--- src/rtl/conv2_fc1_pkg.sv ---
// Shared constants and FSM state type for the conv2 -> fc1 bank reader.
package conv2_fc1_pkg;

  localparam int N_CH   = 16;  // channels (banks) per address
  localparam int DW     = 8;   // data width per channel
  localparam int AW     = 11;  // bank address width
  localparam int RD_LAT = 1;   // default port-B read latency (legal 1..3)

  typedef enum logic [1:0] {
    IDLE = 2'd0,
    RUN  = 2'd1,
    ZERO = 2'd2
  } state_t;

endpackage

--- src/rtl/fc1_beat_buffer.sv ---
// Two-deep word buffer that serialises one N_CH-channel bank word into
// N_CH beats of a valid/ready stream. out_buf is being streamed, stage_buf
// holds the next word so the stream continues with no bubble.
module fc1_beat_buffer #(
  parameter int N_CH = 16,
  parameter int DW   = 8
) (
  input  logic              clk,
  input  logic              rst_n,
  input  logic              cap_valid,   // bank word present on cap_data this cycle
  input  logic              cap_last,    // word belongs to the final address
  input  logic [N_CH*DW-1:0] cap_data,
  input  logic              ready,
  output logic              valid,
  output logic [DW-1:0]     data,
  output logic              last,
  output logic [1:0]        full_cnt     // number of occupied word buffers
);

  localparam int            BW        = (N_CH > 1) ? $clog2(N_CH) : 1;
  localparam logic [BW-1:0] LAST_BEAT = BW'(N_CH - 1);

  logic [N_CH*DW-1:0] out_data;
  logic [N_CH*DW-1:0] stage_data;
  logic               out_full;
  logic               stage_full;
  logic               out_last;
  logic               stage_last;
  logic [BW-1:0]      beat_idx;
  logic               hs;
  logic               word_done;

  assign hs        = out_full & ready;
  assign word_done = hs & (beat_idx == LAST_BEAT);

  assign valid    = out_full;
  assign data     = out_data[beat_idx*DW +: DW];
  assign last     = out_full & out_last & (beat_idx == LAST_BEAT);
  assign full_cnt = {1'b0, out_full} + {1'b0, stage_full};

  // Beat pointer: advances only on a handshake, so data/last hold while stalled.
  // NOTE: sequential state uses non-blocking assignments so every register
  // samples pre-edge values regardless of statement order.
  always_ff @(posedge clk or negedge rst_n) begin
    if (!rst_n) begin
      beat_idx <= '0;
    end else if (hs) begin
      beat_idx <= (beat_idx == LAST_BEAT) ? '0 : beat_idx + BW'(1);
    end
  end

  // Capture and refill: a new word goes to out_buf when it is free (or frees
  // on this edge and stage_buf has nothing queued), otherwise to stage_buf.
  // NOTE: the word buffers are reset too, because data_in_fc1 is a direct
  // slice of out_buf and must read 0 out of reset.
  always_ff @(posedge clk or negedge rst_n) begin
    if (!rst_n) begin
      out_data   <= '0;
      stage_data <= '0;
      out_full   <= 1'b0;
      stage_full <= 1'b0;
      out_last   <= 1'b0;
      stage_last <= 1'b0;
    end else if (word_done) begin
      if (stage_full) begin
        out_data <= stage_data;
        out_last <= stage_last;
        if (cap_valid) begin
          stage_data <= cap_data;
          stage_last <= cap_last;
        end else begin
          stage_full <= 1'b0;
        end
      end else if (cap_valid) begin
        out_data <= cap_data;
        out_last <= cap_last;
      end else begin
        out_full <= 1'b0;
      end
    end else if (cap_valid) begin
      if (!out_full) begin
        out_data <= cap_data;
        out_last <= cap_last;
        out_full <= 1'b1;
      end else begin
        stage_data <= cap_data;
        stage_last <= cap_last;
        stage_full <= 1'b1;
      end
    end
  end

endmodule

--- src/rtl/conv2_fc1_reader.sv ---
// Read side of the conv2 output banks: issues port-B reads in address order
// and flattens each N_CH-channel word into an address-major DW-bit stream
// for fc1, sustaining one beat per cycle.
module conv2_fc1_reader #(
  parameter int N_CH   = conv2_fc1_pkg::N_CH,
  parameter int DW     = conv2_fc1_pkg::DW,
  parameter int AW     = conv2_fc1_pkg::AW,
  parameter int RD_LAT = conv2_fc1_pkg::RD_LAT
) (
  input  logic               clk,
  input  logic               rst_n,
  input  logic               start,
  input  logic [AW:0]        frame_len,
  output logic               enb2,
  output logic               web2,
  output logic [AW-1:0]      addrb2,
  input  logic [N_CH*DW-1:0] datain2_flat,
  output logic [DW-1:0]      data_in_fc1,
  output logic               fc1_valid,
  input  logic               fc1_ready,
  output logic               fc1_last,
  output logic               busy,
  output logic               done
);

  import conv2_fc1_pkg::*;

  localparam logic [AW:0] LEN_ONE = (AW + 1)'(1);

  state_t            state;
  logic [AW:0]       len_q;       // latched frame length
  logic [AW:0]       next_addr;   // next address to read (also reads issued)
  logic              rd_last_q;   // read currently on enb2 is the final address
  logic [RD_LAT-1:0] pipe_vld;    // read tags travelling with bank latency
  logic [RD_LAT-1:0] pipe_last;
  logic              cap_valid;
  logic              cap_last;
  logic [1:0]        full_cnt;
  logic              in_flight;
  logic              issue;
  logic              final_hs;

  assign web2      = 1'b0;
  assign cap_valid = pipe_vld[RD_LAT-1];
  assign cap_last  = pipe_last[RD_LAT-1];
  assign in_flight = enb2 | (|pipe_vld);
  // One read in flight at most, and only when its word has a free buffer.
  assign issue     = (state == RUN) && (next_addr < len_q) && !in_flight &&
                     (full_cnt <= 2'd1);
  assign final_hs  = fc1_valid & fc1_ready & fc1_last;

  // Frame control: latches the request, issues reads, signals busy/done.
  always_ff @(posedge clk or negedge rst_n) begin
    if (!rst_n) begin
      state     <= IDLE;
      len_q     <= '0;
      next_addr <= '0;
      rd_last_q <= 1'b0;
      enb2      <= 1'b0;
      addrb2    <= '0;
      busy      <= 1'b0;
      done      <= 1'b0;
    end else begin
      enb2 <= 1'b0;
      done <= 1'b0;
      case (state)
        IDLE: begin
          if (start) begin
            len_q <= frame_len;
            busy  <= 1'b1;
            if (frame_len == '0) begin
              next_addr <= '0;
              state     <= ZERO;
            end else begin
              // First read goes out straight away to meet the start latency.
              enb2      <= 1'b1;
              addrb2    <= '0;
              next_addr <= LEN_ONE;
              rd_last_q <= (frame_len == LEN_ONE);
              state     <= RUN;
            end
          end
        end
        RUN: begin
          if (issue) begin
            enb2      <= 1'b1;
            addrb2    <= next_addr[AW-1:0];
            next_addr <= next_addr + LEN_ONE;
            rd_last_q <= (next_addr == len_q - LEN_ONE);
          end
          if (final_hs) begin
            busy  <= 1'b0;
            done  <= 1'b1;
            state <= IDLE;
          end
        end
        ZERO: begin
          busy  <= 1'b0;
          done  <= 1'b1;
          state <= IDLE;
        end
        default: state <= IDLE;
      endcase
    end
  end

  // Read-tag pipe: marks the cycle in which bank data for a read is valid.
  always_ff @(posedge clk or negedge rst_n) begin
    if (!rst_n) begin
      pipe_vld  <= '0;
      pipe_last <= '0;
    end else begin
      pipe_vld[0]  <= enb2;
      pipe_last[0] <= rd_last_q;
      for (int i = 1; i < RD_LAT; i++) begin
        pipe_vld[i]  <= pipe_vld[i-1];
        pipe_last[i] <= pipe_last[i-1];
      end
    end
  end

  fc1_beat_buffer #(
    .N_CH (N_CH),
    .DW   (DW)
  ) u_beat_buffer (
    .clk       (clk),
    .rst_n     (rst_n),
    .cap_valid (cap_valid),
    .cap_last  (cap_last),
    .cap_data  (datain2_flat),
    .ready     (fc1_ready),
    .valid     (fc1_valid),
    .data      (data_in_fc1),
    .last      (fc1_last),
    .full_cnt  (full_cnt)
  );

endmodule
--- config.mk ---
export PLATFORM = asap7
export DESIGN_NAME = conv2_fc1_reader
export DESIGN_NICKNAME = d
export VERILOG_FILES = /design/src/rtl/conv2_fc1_pkg.sv /design/src/rtl/fc1_beat_buffer.sv /design/src/rtl/conv2_fc1_reader.sv
export SDC_FILE = /design/constraint.sdc
export NUM_CORES = 1
export LEC_CHECK = 0
export ABC_AREA = 1
export BUFFER_PORTS_ARGS = -buffer_cell BUFx3_ASAP7_75t_R
export CAP_MARGIN = 20
export CORE_AREA = 1.2 1.2 23.3 23.5
export CORNER = BC
export CTS_BUF_LIST = BUFx8_ASAP7_75t_R BUFx16f_ASAP7_75t_R
export CTS_CLUSTER_DIAMETER = 5
export DETAILED_ROUTE_END_ITERATION = 7
export DIE_AREA = 0 0 24.5 24.7
export GPL_ROUTABILITY_DRIVEN = 1
export PLACE_DENSITY = 0.8
export SETUP_SLACK_MARGIN = 2.0
export SLEW_MARGIN = 20
export SYNTH_ARGS = -nofsm -noshare
export SYNTH_HDL_FRONTEND = slang
export SYNTH_SLANG_ARGS = --single-unit
--- constraint.sdc ---
# times in ps, capacitances in fF
create_clock -name clk -period 770 [get_ports clk]
set_input_delay 154 -clock clk [delete_from_list [all_inputs] [get_ports clk]]
set_output_delay 154 -clock clk [all_outputs]
set_load 1 [all_outputs]
======== Word level (Yosys, flattened, before mapping) ========
Index checks and enable logic that the tools add are counted.
Widths: inputs -> output; s select.
word-level totals
  register bits after elaboration ......... 307
  output and inout port bits .............. 25
  logic and storage cells ................. 117
operators by class
  add/subtract/negate cells ............... 4
  order comparisons ....................... 2
  equal/unequal tests ..................... 14
  shift-type cells ........................ 1
  mux-type cells .......................... 53
  bitwise gates (word level) .............. 6
  reduce and logical (&&, ||, !) cells .... 20
operators with widths
  cell                   number
  $mux 128               9
  $shiftx 128x8->8       1
  $mux 11                3
  $mux 1                 28
  $mux 12                2
  $pmux 12 s2            1
  $pmux 11 s2            1
  $ne 2x2->1 const B     8
  $add 12x1->12 const B  1
  $eq 12x1->1 const B    1
  $eq 12x12->1           1
  $logic_not 12->1       1
  $lt 12x12->1           1
  $reduce_and 3->1       4
  $sub 12x1->12 const B  1
  $reduce_and 4->1       2
  $reduce_bool 2->1      4
  $mux 2                 3
  $pmux 1 s2             3
  $reduce_and 2->1       3
  $and 1x1->1            5
  $add 4x1->4 const B    1
  $eq 4x4->1 const B     1
  $mux 4                 1
  12 further kinds       14

======== Longest topological paths before layout ========
Gate-level depths: netlist of run 1.
  depth after elaboration ................. 6
  depth in mapped cells ................... 12

======== Modules after synthesis ========
A second synthesis of run 1 with hierarchy kept.
second synthesis, totals
  cell total of the unflattened synthesis .. 2319
  area, all modules ....................... 301.106 um^2
by module, submodules not included
  module            times used  cells an instance  area each (um^2)  sequential area each (um^2)
  fc1_beat_buffer   1           1975               256.083           100.077
  conv2_fc1_reader  1           344                45.023            16.300

======== Worst setup path after synthesis of run 1 ========
OpenSTA, ideal clock, no wires.
  path kind ............................... reg2out
  start ................................... register u_beat_buffer.beat_idx[0]
  end ..................................... output data_in_fc1[6]
  arrival time ............................ 208.7 ps
  required time ........................... 616.0 ps
  path slack .............................. 407.3 ps
  cell stages (with the launch flop) ...... 11
  path buffers ............................ 2
  cell sequence ........................... DFFASRHQNx1 BUFx3 INVx2 NOR2x2 INVx1 BUFx2 OA21x2 OA21x2 AO21x1 OAI22x1 OR2x2
between the ends
  word-level cells in the longest chain between the ends .. 1
RTL lines
  element                 line                    source
  start, declared         fc1_beat_buffer.sv:29   logic [BW-1:0] beat_idx;
  start signal, assigned  fc1_beat_buffer.sv:48   beat_idx <= (beat_idx == LAST_BEAT) ? '0 : beat_idx + BW'(1);
  $shiftx 128x8->8        fc1_beat_buffer.sv:37   assign data = out_data[beat_idx*DW +: DW];
  end, declared           conv2_fc1_reader.sv:18  output logic [DW-1:0] data_in_fc1,
No other way between the ends.

======== Final worst setup path of run 1 ========
  start ................................... register u_beat_buffer.beat_idx[0]
  end ..................................... output data_in_fc1[0]
The elaborated chain is that of the path after synthesis.

==> impl_metrics.toml, run 1 <==
[timing]
max_freq_mhz = 1530
finalCritPeriodShare_pct = 84.7
setup_ws_ps = 118
post-route-min-period_ps = 652
rsz0062_at_grt = "no"
tightest_slew_ps = 287
slew_violations = 0
fin_skew_ps = 10.2
final-setup-viol-count = 0
hold_viol = 0
tns_ps = 0
relSlewSlack_pct = 10.2

[power_and_ir_drop]
p_sw_share_pct = 36.4
power_leakage_uw = 0.134
peakVddDrop_uv = 8190
p_int_uw = 2310
power_per_cell_area_mw_per_mm2 = 12700
clkPwrFrac_pct = 23.8
combPwrFrac_pct = 40.6
p_seq_share_pct = 35.6
p_sw_uw = 1330

[synthesis]
synthTopCellsByArea = "DFFASRHQNx1, AO21x1, NOR2x1"
synth_comb_area_leader = "compound AO/OA/AOI/OAI gates"
synth_top_area_share_pct = 48.2
yosysTopAreaCell = "DFFASRHQNx1"
ys.flop_type = "DFFASRHQNx1"
synth-compound-area-share_pct = 23.6
synth-seq-area-share_pct = 48.2
synth_fa_ha_area_share_pct = 0.163
yosysMostFrequentCell = "AO21x1"
syn-cell-area_sq_um = 242
synth_cells = 1688
synth_warnings = 1
ys_async_sr_fraction_pct = 100
synth_xor_area_share_pct = 1.19
synth_seq_cells = 307
synth_cell_type_count = 37
synthSimpleGateAreaFrac_pct = 21.4
synth_area_per_cell_sq_um = 0.143
synthTopCellsByCount = "AO21x1, DFFASRHQNx1, NOR2x1"

[setup_path]
worstSetupStartpointType = "register"
r2r_slack_ps = 268
crit_required_ps = 616
reg2reg_depth = 7
critPathKind = "reg -> out"
reg2reg_to = "u_beat_buffer.out_data[22]$_DFFE_PN0P_"
end_kind = "primary output"
critPathMaxFanout = 35
cp_data_arrival_time_ps = 498
r2r-start = "u_beat_buffer.beat_idx[0]$_DFFE_PN0P_"

[placement]
dp_cells = 2222
io_buffers = 167
place_hpwl_mm = 3.63
gp_congestion = 0.558
dpl-instance-area_sq_um = 267
pre_cts_slack_ps = 195

[flow_run]
cap_violations = 0

[clock_tree]
cts_tree = "built"
clockBufferDepth = 3
cts_root_buf = "BUFx8"
cts_setup_buffers = 0
ctsResizeCount = 0
clock_latency_ps = 74
cts.clk_slew.worst_paths_ps = 9
ctsHoldBuffers = 0
cts_buffers = 43
cts_sinks = 307
cts_htree_levels = 2

[floorplanning]
die_w_um = 24.5
die-area_sq_um = 605
coreArea_sq_um = 488
start_util_pct = 49.5
rows = 82
die_h_um = 24.7
io_pins = 169

[drt]
detail-route-antenna-nets = 0
drt_iter0_drc = 491
wire_per_inst_um = 2.21
avgViaCountPerCell = 7.18
drtPass1Iterations = 4
wl_mm = 5.10
drt_drc_violations_left = 0
dr_total_vias = 16500

[finish]
fin_nets = 2250
instances_no_fill = 2301
antenna_cells = 0
syn_to_final_growth_pct = 18.7
multi_input_area_sq_um = 112
fin_area_sq_um = 287
fin_util_pct = 58.8
drive_above_1_share_pct = 22.7
regArea_sq_um = 116
num-fill-cells = 2300

[global_route]
grt_pass1_wl_mm = 8.01
grt_use_total_pct = 10.1
grt_pass1_vias = 15300
grt_start_max_net_pins = 123
overflow = 0

[worst_hold_path]
hp-start = "rd_last_q$_DFFE_PN0P_"
min_path_type = "reg -> reg"
timing.hold.worst_path_depth = 1
whs_endpoint = "cap_last$_DFF_PN0_"

[run_status]
status = "finished clean"
-- power groups by stage --
stage	clock network [uW]	logic (uW)	registers, uW
global route	893	1540	1310
floorplan	0	1330	1240
finish	866	1480	1300
CTS	869	1470	1300
global placement	0	1440	1300
detailed placement	0	1460	1300
-- sequential cells by signal, summed over array words and instances (netlist names), 2 cells and up --
| register | flops |
|---|---|
| addrb2 | 11 |
| u_beat_buffer.beat_idx | 4 |
| state | 2 |
| len_q | 12 |
| next_addr | 12 |
| u_beat_buffer.stage_data | 128 |
| u_beat_buffer.out_data | 128 |
-- cells by family (layout without fill, tap and decap cells) --
family	count (synthesis)	after routing
adder cells (fa/ha/maj)	3	3
AND/OR/NAND/NOR	572	572
flip-flops	307	307
XOR/XNOR	18	18
buffers and inverters	198	341
AO/OA/AOI/OAI	588	588
other	2	308
-- placed cells by master, fill, tap and decap left out, types with 2 or more instances in the layout --
cell type and instances:
NAND2x2 4, AND3x1 19, NOR2x1 291, OA21x2 151, NAND2x1 214, TIEHIx1 307
INVx3 4, NOR2x2 6, BUFx16f 41, BUFx3 171, AND2x2 6, BUFx6f 8
BUFx8 8, INVx4 3, DFFASRHQNx1 307, AO21x1 339, CKINVDCx5p33 3, AO221x1 2
OAI22x1 9, INVx2 5, XOR2x2 16, OR4x1 3, OAI21x1 46, AOI21x1 12
XNOR2x2 2, CKINVDCx6p67 4, INVx1 80, INVx5 7, NAND3x1 8, OR2x2 9
CKINVDCx8 6, NOR3x1 6, AND4x1 4, MAJx2 3, OA211x2 24
-- cell type report --
cell class                      instances  area share (%)
Multi-Input combinational cell       1181            39.1
Clock buffer                           46            4.74
Tie cell                              308            4.70
Clock inverter                         30            2.02
Inverter                               83            1.29
Tap cell                              164            1.67
Sequential cell                       307            40.6
Timing Repair Buffer                  182            5.96
-- worst max-delay path, cell delays in order (launching register included) --
cell and delay [ps]:
DFFASRHQNx1 110, INVx2 92, NOR2x2 61, INVx1 57, OA21x2 29, OA21x2 16, AO21x1 16, OAI22x1 9
OR2x2 21, BUFx3 13
-- routing by layer --
layer / global-route usage (%) / wire length, um
M7: 0 / 0
M6: 0 / 0
M3: 19.6 / 2460
M4: 3.42 / 646
M5: 2.75 / 206
M2: 24.0 / 1780
-- stage by stage --
step	hold WS [ps]	power (uW)
6_report	35.8	3640
3_3_place_gp	35.7	2740
3_5_place_dp	35.5	2760
2_1_floorplan	34.3	2570
5_1_grt	36.9	3740
4_1_cts	35.9	3630
-- worst max path at each step --
stage | from | endpoint | slack, ps | cells after the start
final | u_beat_buffer.beat_idx[0]$_DFFE_PN0P_ | data_in_fc1[0] | 118 | 9
after global routing | u_beat_buffer.beat_idx[0]$_DFFE_PN0P_ | data_in_fc1[0] | 98 | 9
after CTS | u_beat_buffer.beat_idx[0]$_DFFE_PN0P_ | data_in_fc1[0] | 120 | 9
after detailed placement | u_beat_buffer.beat_idx[0]$_DFFE_PN0P_ | data_in_fc1[0] | 195 | 9
after global placement | u_beat_buffer.beat_idx[0]$_DFFE_PN0P_ | data_in_fc1[6] | 207 | 9
after floorplan | u_beat_buffer.beat_idx[0]$_DFFE_PN0P_ | data_in_fc1[6] | 407 | 10
No activity file was read; power rests on OpenSTA's default activity.
==> inputs of run 2 (changes only) <==
ABC_AREA = 0   (was 1)
CORE_AREA = 1.2 1.2 22.9 23.1   (was 1.2 1.2 23.3 23.5)
DIE_AREA = 0 0 24.1 24.3   (was 0 0 24.5 24.7)
clock period = 610 ps   (was 770 ps; I/O delays follow)
==> run 2 against run 1 <==
Net effect:
- critical path depth shrank 3
- core utilization is essentially flat
- die area shrank 3.2%
- largest cell class unchanged
- wire length up 0.73%
- critical endpoint is now data_in_fc1[3]
- total power increased by 15%
- via count down 0.69%
- area after synthesis is 3.5% lower
==> impl_metrics.toml, run 2 <==
[power_and_ir_drop]
combPwrFrac_pct = 35.9
p_seq_share_pct = 38.8
clkPwrFrac_pct = 25.3
peakVddDrop_uv = 8460
power_leakage_uw = 0.136
p_sw_uw = 1470
finalPower_uw = 4180
p_int_uw = 2710
power_per_cell_area_mw_per_mm2 = 15200
p_sw_share_pct = 35.3

[synthesis]
synthTopCellsByCount = "DFFASRHQNx1, AO21x1, OA211x2"
synth_cells = 1549
ys_async_sr_fraction_pct = 100
synth_top_area_share_pct = 49.9
syn-cell-area_sq_um = 233
synth_area_per_cell_sq_um = 0.150
yosysTopAreaCell = "DFFASRHQNx1"
synth_cell_type_count = 37
synth_seq_cells = 307
synth_warnings = 1
synth-seq-area-share_pct = 49.9
synthTopCellsByArea = "DFFASRHQNx1, OA211x2, AO21x1"
yosysMostFrequentCell = "DFFASRHQNx1"
ys.flop_type = "DFFASRHQNx1"

[global_route]
grt_use_m3_pct = 20.6
grt_busiest_layer = "M2"
grt_pass1_wl_mm = 8.09
grtUsagem4_pct = 2.96
grt_use_total_pct = 10.5
grt_start_max_net_pins = 126
grt_pass1_vias = 15000
overflow = 0
grt.m2_usage_pct = 25.3

[setup_path]
crit_required_ps = 488
max_stage_delay_ps = 87
end_kind = "primary output"
critPathMaxFanout = 25
critPathSlowestCell = "INVx1"
cp_data_arrival_time_ps = 377
worstSetupStartpointType = "register"
crit_chain = "INVx1, OA211x2, OR3x1, AND3x1, AO21x1, BUFx3"
critPathKind = "reg -> out"

[timing]
max_freq_mhz = 2010
slew_violations = 0
tightest_slew_ps = 257
hold_viol = 0
relSlewSlack_pct = 19.6
rsz0062_at_grt = "no"
post-route-min-period_ps = 499
worst_hold_slack_ps = 33.9
tns_ps = 0
fin_skew_ps = 7.38
final-setup-viol-count = 0
finalCritPeriodShare_pct = 81.7

[clock_tree]
clockBufferDepth = 3
cts_buffers = 43
cts_htree_levels = 2
clock_latency_ps = 72
cts_setup_buffers = 0
cts.clk_slew.worst_paths_ps = 9
cts_tree = "built"
cts_root_buf = "BUFx8"
cts_sinks = 307
ctsResizeCount = 0
ctsHoldBuffers = 0

[floorplanning]
die_w_um = 24.1
start_util_pct = 49.8
rows = 80
die-area_sq_um = 586
coreArea_sq_um = 468
die_h_um = 24.3
io_pins = 169

[drt]
detail-route-antenna-nets = 0
drtPass1Iterations = 5
drt_drc_violations_left = 0
drt_iter0_drc = 595
wl_mm = 5.13
dr_total_vias = 16400
avgViaCountPerCell = 7.64
wire_per_inst_um = 2.39

[finish]
syn_to_final_growth_pct = 18.0
drive_above_1_share_pct = 26.6
layout_common_cells = "DFFASRHQNx1, TIEHIx1, AO21x1"
reg_top3 = "u_beat_buffer.out_data: 128 flops, u_beat_buffer.stage_data: 128 flops"
antenna_cells = 0
fin_nets = 2099
fin_util_pct = 58.8

[run_status]
status = "finished clean"

[placement]
io_buffers = 167
place_hpwl_mm = 3.48
gp_congestion = 0.562

[flow_run]
cap_violations = 0

[worst_hold_path]
min_path_type = "reg -> reg"
-- run 2: changes by cell type after synthesis, moves of 8 or more --
cell | before | now
AOI21x1 | 12 | 135
NAND3x1 | 8 | 0
NOR2x1 | 291 | 141
AO21x1 | 339 | 185
NAND2x1 | 214 | 175
BUFx3 | 21 | 8
XOR2x2 | 16 | 7
BUFx2 | 83 | 117
OR3x1 | 1 | 39
OA211x2 | 24 | 178
OA21x2 | 151 | 24
XNOR2x2 | 2 | 10
AND2x2 | 6 | 29
-- run 2: kinds of logic after synthesis --
group                     share of synthesized area [%]
xor gates and xnor gates                           1.24
other                                            0.0375
AOI/OAI and AO/OA                                  26.5
buffers and inverters                              5.68
DFF                                                49.9
and+or+nand+nor                                    16.6
-- run 2: final timing paths --
kind	end	slack, ps	startpoint	cells past startpoint
worst max-delay path	data_in_fc1[3]	111	u_beat_buffer.beat_idx[1]$_DFFE_PN0P_	6
worst min-delay path	cap_last$_DFF_PN0_	34	rd_last_q$_DFFE_PN0P_	1
worst max register to register	u_beat_buffer.out_data[47]$_DFFE_PN0P_	161	u_beat_buffer.beat_idx[0]$_DFFE_PN0P_	6
worst min register to register	cap_last$_DFF_PN0_	34	rd_last_q$_DFFE_PN0P_	1
max in group asynchronous	u_beat_buffer.out_data[22]$_DFFE_PN0P_	389	rst_n	2
min in group asynchronous	u_beat_buffer.stage_data[124]$_DFFE_PN0P_	58	rst_n	1
-- run 2: final cells by class --
| cell class | instances | area [sq um] |
|---|---|---|
| fill | 2302 | 193 |
| clock inverter | 32 | 3.43 |
| multi-input combinational | 1031 | 103 |
| tap | 160 | 4.67 |
| sequential | 307 | 116 |
| inverter | 80 | 3.50 |
| tie | 308 | 13.5 |
| clock buffer | 46 | 13.6 |
| timing repair buffer | 184 | 16.5 |
-- run 2: through the flow --
stage	setup WS, ps	cells	cell area, sq um
after CTS	113	2148	275
final	111	2148	275
after floorplan	299	1855	246
after detailed placement	189	2070	258
after global placement	193	2070	258
after global routing	98.4	2148	275
-- run 2: critical path: cells and delay by family, from the launching register on --
family                 cells  cell delay (ps)
flip-flops                 1               84
AO/OA/AOI/OAI              2               79
buffers and inverters      2              100
AND/OR/NAND/NOR            2               36
-- run 2: power groups by stage --
stage	registers, uW	clock network [uW]	logic (uW)
floorplan	1550	0	1320
global placement	1620	0	1460
detailed placement	1630	0	1480
CTS	1620	1070	1490
global route	1640	1100	1560
finish	1620	1060	1500
-- run 2: per-layer routing --
metal	wire (um)	share of wire, %	vias up
M2	1800	35	9286
M4	597	12	174
M3	2530	49	1117
M7	0	0	-
M6	5	0.097	0
M5	195	3.8	2
M1	-	-	5836
==> inputs of run 3 (changes only) <==
ABC_AREA = 1   (was 0)
CORE_AREA = 1.2 1.2 23.3 23.5   (was 1.2 1.2 22.9 23.1)
DIE_AREA = 0 0 24.5 24.7   (was 0 0 24.1 24.3)
clock period = 490 ps   (was 610 ps; I/O delays follow)
==> run 3 against run 2 <==
Net effect:
- sequential power is 25% higher
- core utilization is 0.12 points lower
- wire length is 1.4% higher
- global-route usage is 0.19 points lower
- setup slack worse by 79 ps
- worst hold slack worse by 13 ps
- final area is 4.1% higher
- register-to-register slack worse by 39 ps
- flip-flop and latch count stayed put
- clock power is 27% higher
- largest power group is now combinational logic
==> impl_metrics.toml, run 3 (same netlist as run 1, synthesis figures left out) <==
[setup_path]
critPathMaxFanout = 19
r2r_slack_ps = 122
crit_required_ps = 392
crit_family = "buffers and inverters"
critPathKind = "reg -> out"
worstSetupStartpointType = "register"
crit_top_cell = "OA21x2"
cp_data_arrival_time_ps = 360
crit_buf_inv = 3
end_kind = "primary output"
crit_chain = "INVx2, NOR2x2, INVx1, OA21x2, OA21x2, AO21x1, OAI22x1, OR2x2, BUFx3"
critPathSlowestCell = "DFFASRHQNx1"
max_stage_delay_ps = 71

[clock_tree]
cts_buffers = 43
clock_latency_ps = 74
clockBufferDepth = 3
cts_htree_levels = 2
ctsResizeCount = 0
cts.clk_slew.worst_paths_ps = 10
cts_tree = "built"
cts_setup_buffers = 0
cts_sinks = 307
ctsHoldBuffers = 0
cts_root_buf = "BUFx8"

[power_and_ir_drop]
p_int_uw = 3630
p_sw_share_pct = 36.4
p_seq_share_pct = 35.4
finalPower_uw = 5710
clkPwrFrac_pct = 23.6
peakVddDrop_uv = 10500
power_per_cell_area_mw_per_mm2 = 19900
power_leakage_uw = 0.135
combPwrFrac_pct = 41.0
p_sw_uw = 2080

[finish]
final_common_cell = "AO21x1"
layout_common_cells = "AO21x1, DFFASRHQNx1, TIEHIx1"
drive_above_1_share_pct = 23.4
fin_util_pct = 58.7
reg_top3 = "u_beat_buffer.out_data: 128 flops, u_beat_buffer.stage_data: 128 flops"
antenna_cells = 0
fin_nets = 2267
syn_to_final_growth_pct = 18.4

[timing]
max_freq_mhz = 2190
rsz0062_at_grt = "no"
tightest_slew_ps = 238
tns_ps = 0
setup_ws_ps = 32.5
final-setup-viol-count = 0
slew_violations = 0
post-route-min-period_ps = 458
hold_viol = 0
finalCritPeriodShare_pct = 93.4
relSlewSlack_pct = 25.7
fin_skew_ps = 8.55

[floorplanning]
io_pins = 169
rows = 82
die_w_um = 24.5
start_util_pct = 49.5
die_h_um = 24.7
die-area_sq_um = 605
coreArea_sq_um = 488

[drt]
drt_iter0_drc = 526
wl_mm = 5.21
dr_total_vias = 16700
detail-route-antenna-nets = 0
avgViaCountPerCell = 7.21
drt_drc_violations_left = 0
drtPass1Iterations = 4
wire_per_inst_um = 2.24

[placement]
pre_cts_slack_ps = 116
io_buffers = 167
place_hpwl_mm = 3.75
gp_congestion = 0.597

[run_status]
status = "finished clean"

[global_route]
grt_pass1_wl_mm = 8.13
grt_use_total_pct = 10.3
grt_start_max_net_pins = 112
grt_pass1_vias = 15400
overflow = 0

[worst_hold_path]
min_path_type = "in -> async"

[flow_run]
cap_violations = 0
==> run 3: cell types whose count changed in the layout (fill, tap and decap cells not counted), moves of 9 or more <==
cell     delta
OA211x2   -154
OA21x2    +127
XOR2x2      +9
AND2x2     -23
AOI21x1   -123
AO21x1    +155
NAND2x1    +39
BUFx3      +14
OR3x1      -37
NOR2x1    +150
==> run 3: per-layer routing <==
metal	wire length (um)	part of all wire (%)	track usage (%)
M3	2550	49	20.3
M4	634	12	3.16
M2	1830	35	24.6
M7	0	0	0
M5	191	3.7	2.62
M6	0	0	0
==> run 3: final cells by class <==
| type | count | area, sq um |
|---|---|---|
| clock buffers | 46 | 13.7 |
| clock inverters | 33 | 4.20 |
| fillers | 2423 | 202 |
| inverters | 83 | 3.70 |
| multi-input cells | 1181 | 112 |
| flip-flops and latches | 307 | 116 |
| well taps | 164 | 4.78 |
| tie cells | 308 | 13.5 |
| repair buffers | 199 | 17.9 |
==> run 3: final timing paths <==
check / endpoint / start / cells after the start
hold / removal: u_beat_buffer.stage_data[99]$_DFFE_PN0P_ / rst_n / 1
setup / recovery: data_in_fc1[7] / u_beat_buffer.beat_idx[0]$_DFFE_PN0P_ / 9
hold reg to reg: cap_last$_DFF_PN0_ / rd_last_q$_DFFE_PN0P_ / 1
min in group clk: cap_last$_DFF_PN0_ / rd_last_q$_DFFE_PN0P_ / 1
max in group asynchronous: state[1]$_DFFE_PN0P_ / rst_n / 2
setup reg to reg: u_beat_buffer.out_data[34]$_DFFE_PN0P_ / u_beat_buffer.beat_idx[2]$_DFFE_PN0P_ / 8
==> run 3: power by group through the flow <==
stage	Sequential, uW	Clock, uW	Combinational (uW)
2_1_floorplan	1950	0	2090
3_3_place_gp	2020	0	2290
3_5_place_dp	2030	0	2320
4_1_cts	2020	1350	2330
5_1_grt	2050	1390	2440
6_report	2020	1350	2340
==> run 3: per-stage QoR <==
stage / hold WS (ps) / std cells / cell area, sq um
final: 20.5 / 2321 / 286
after global routing: 19.2 / 2321 / 286
after CTS: 25.7 / 2321 / 286
after detailed placement: 35.9 / 2242 / 268
after global placement: 35.8 / 2242 / 268
after floorplan: 34.3 / 1994 / 255
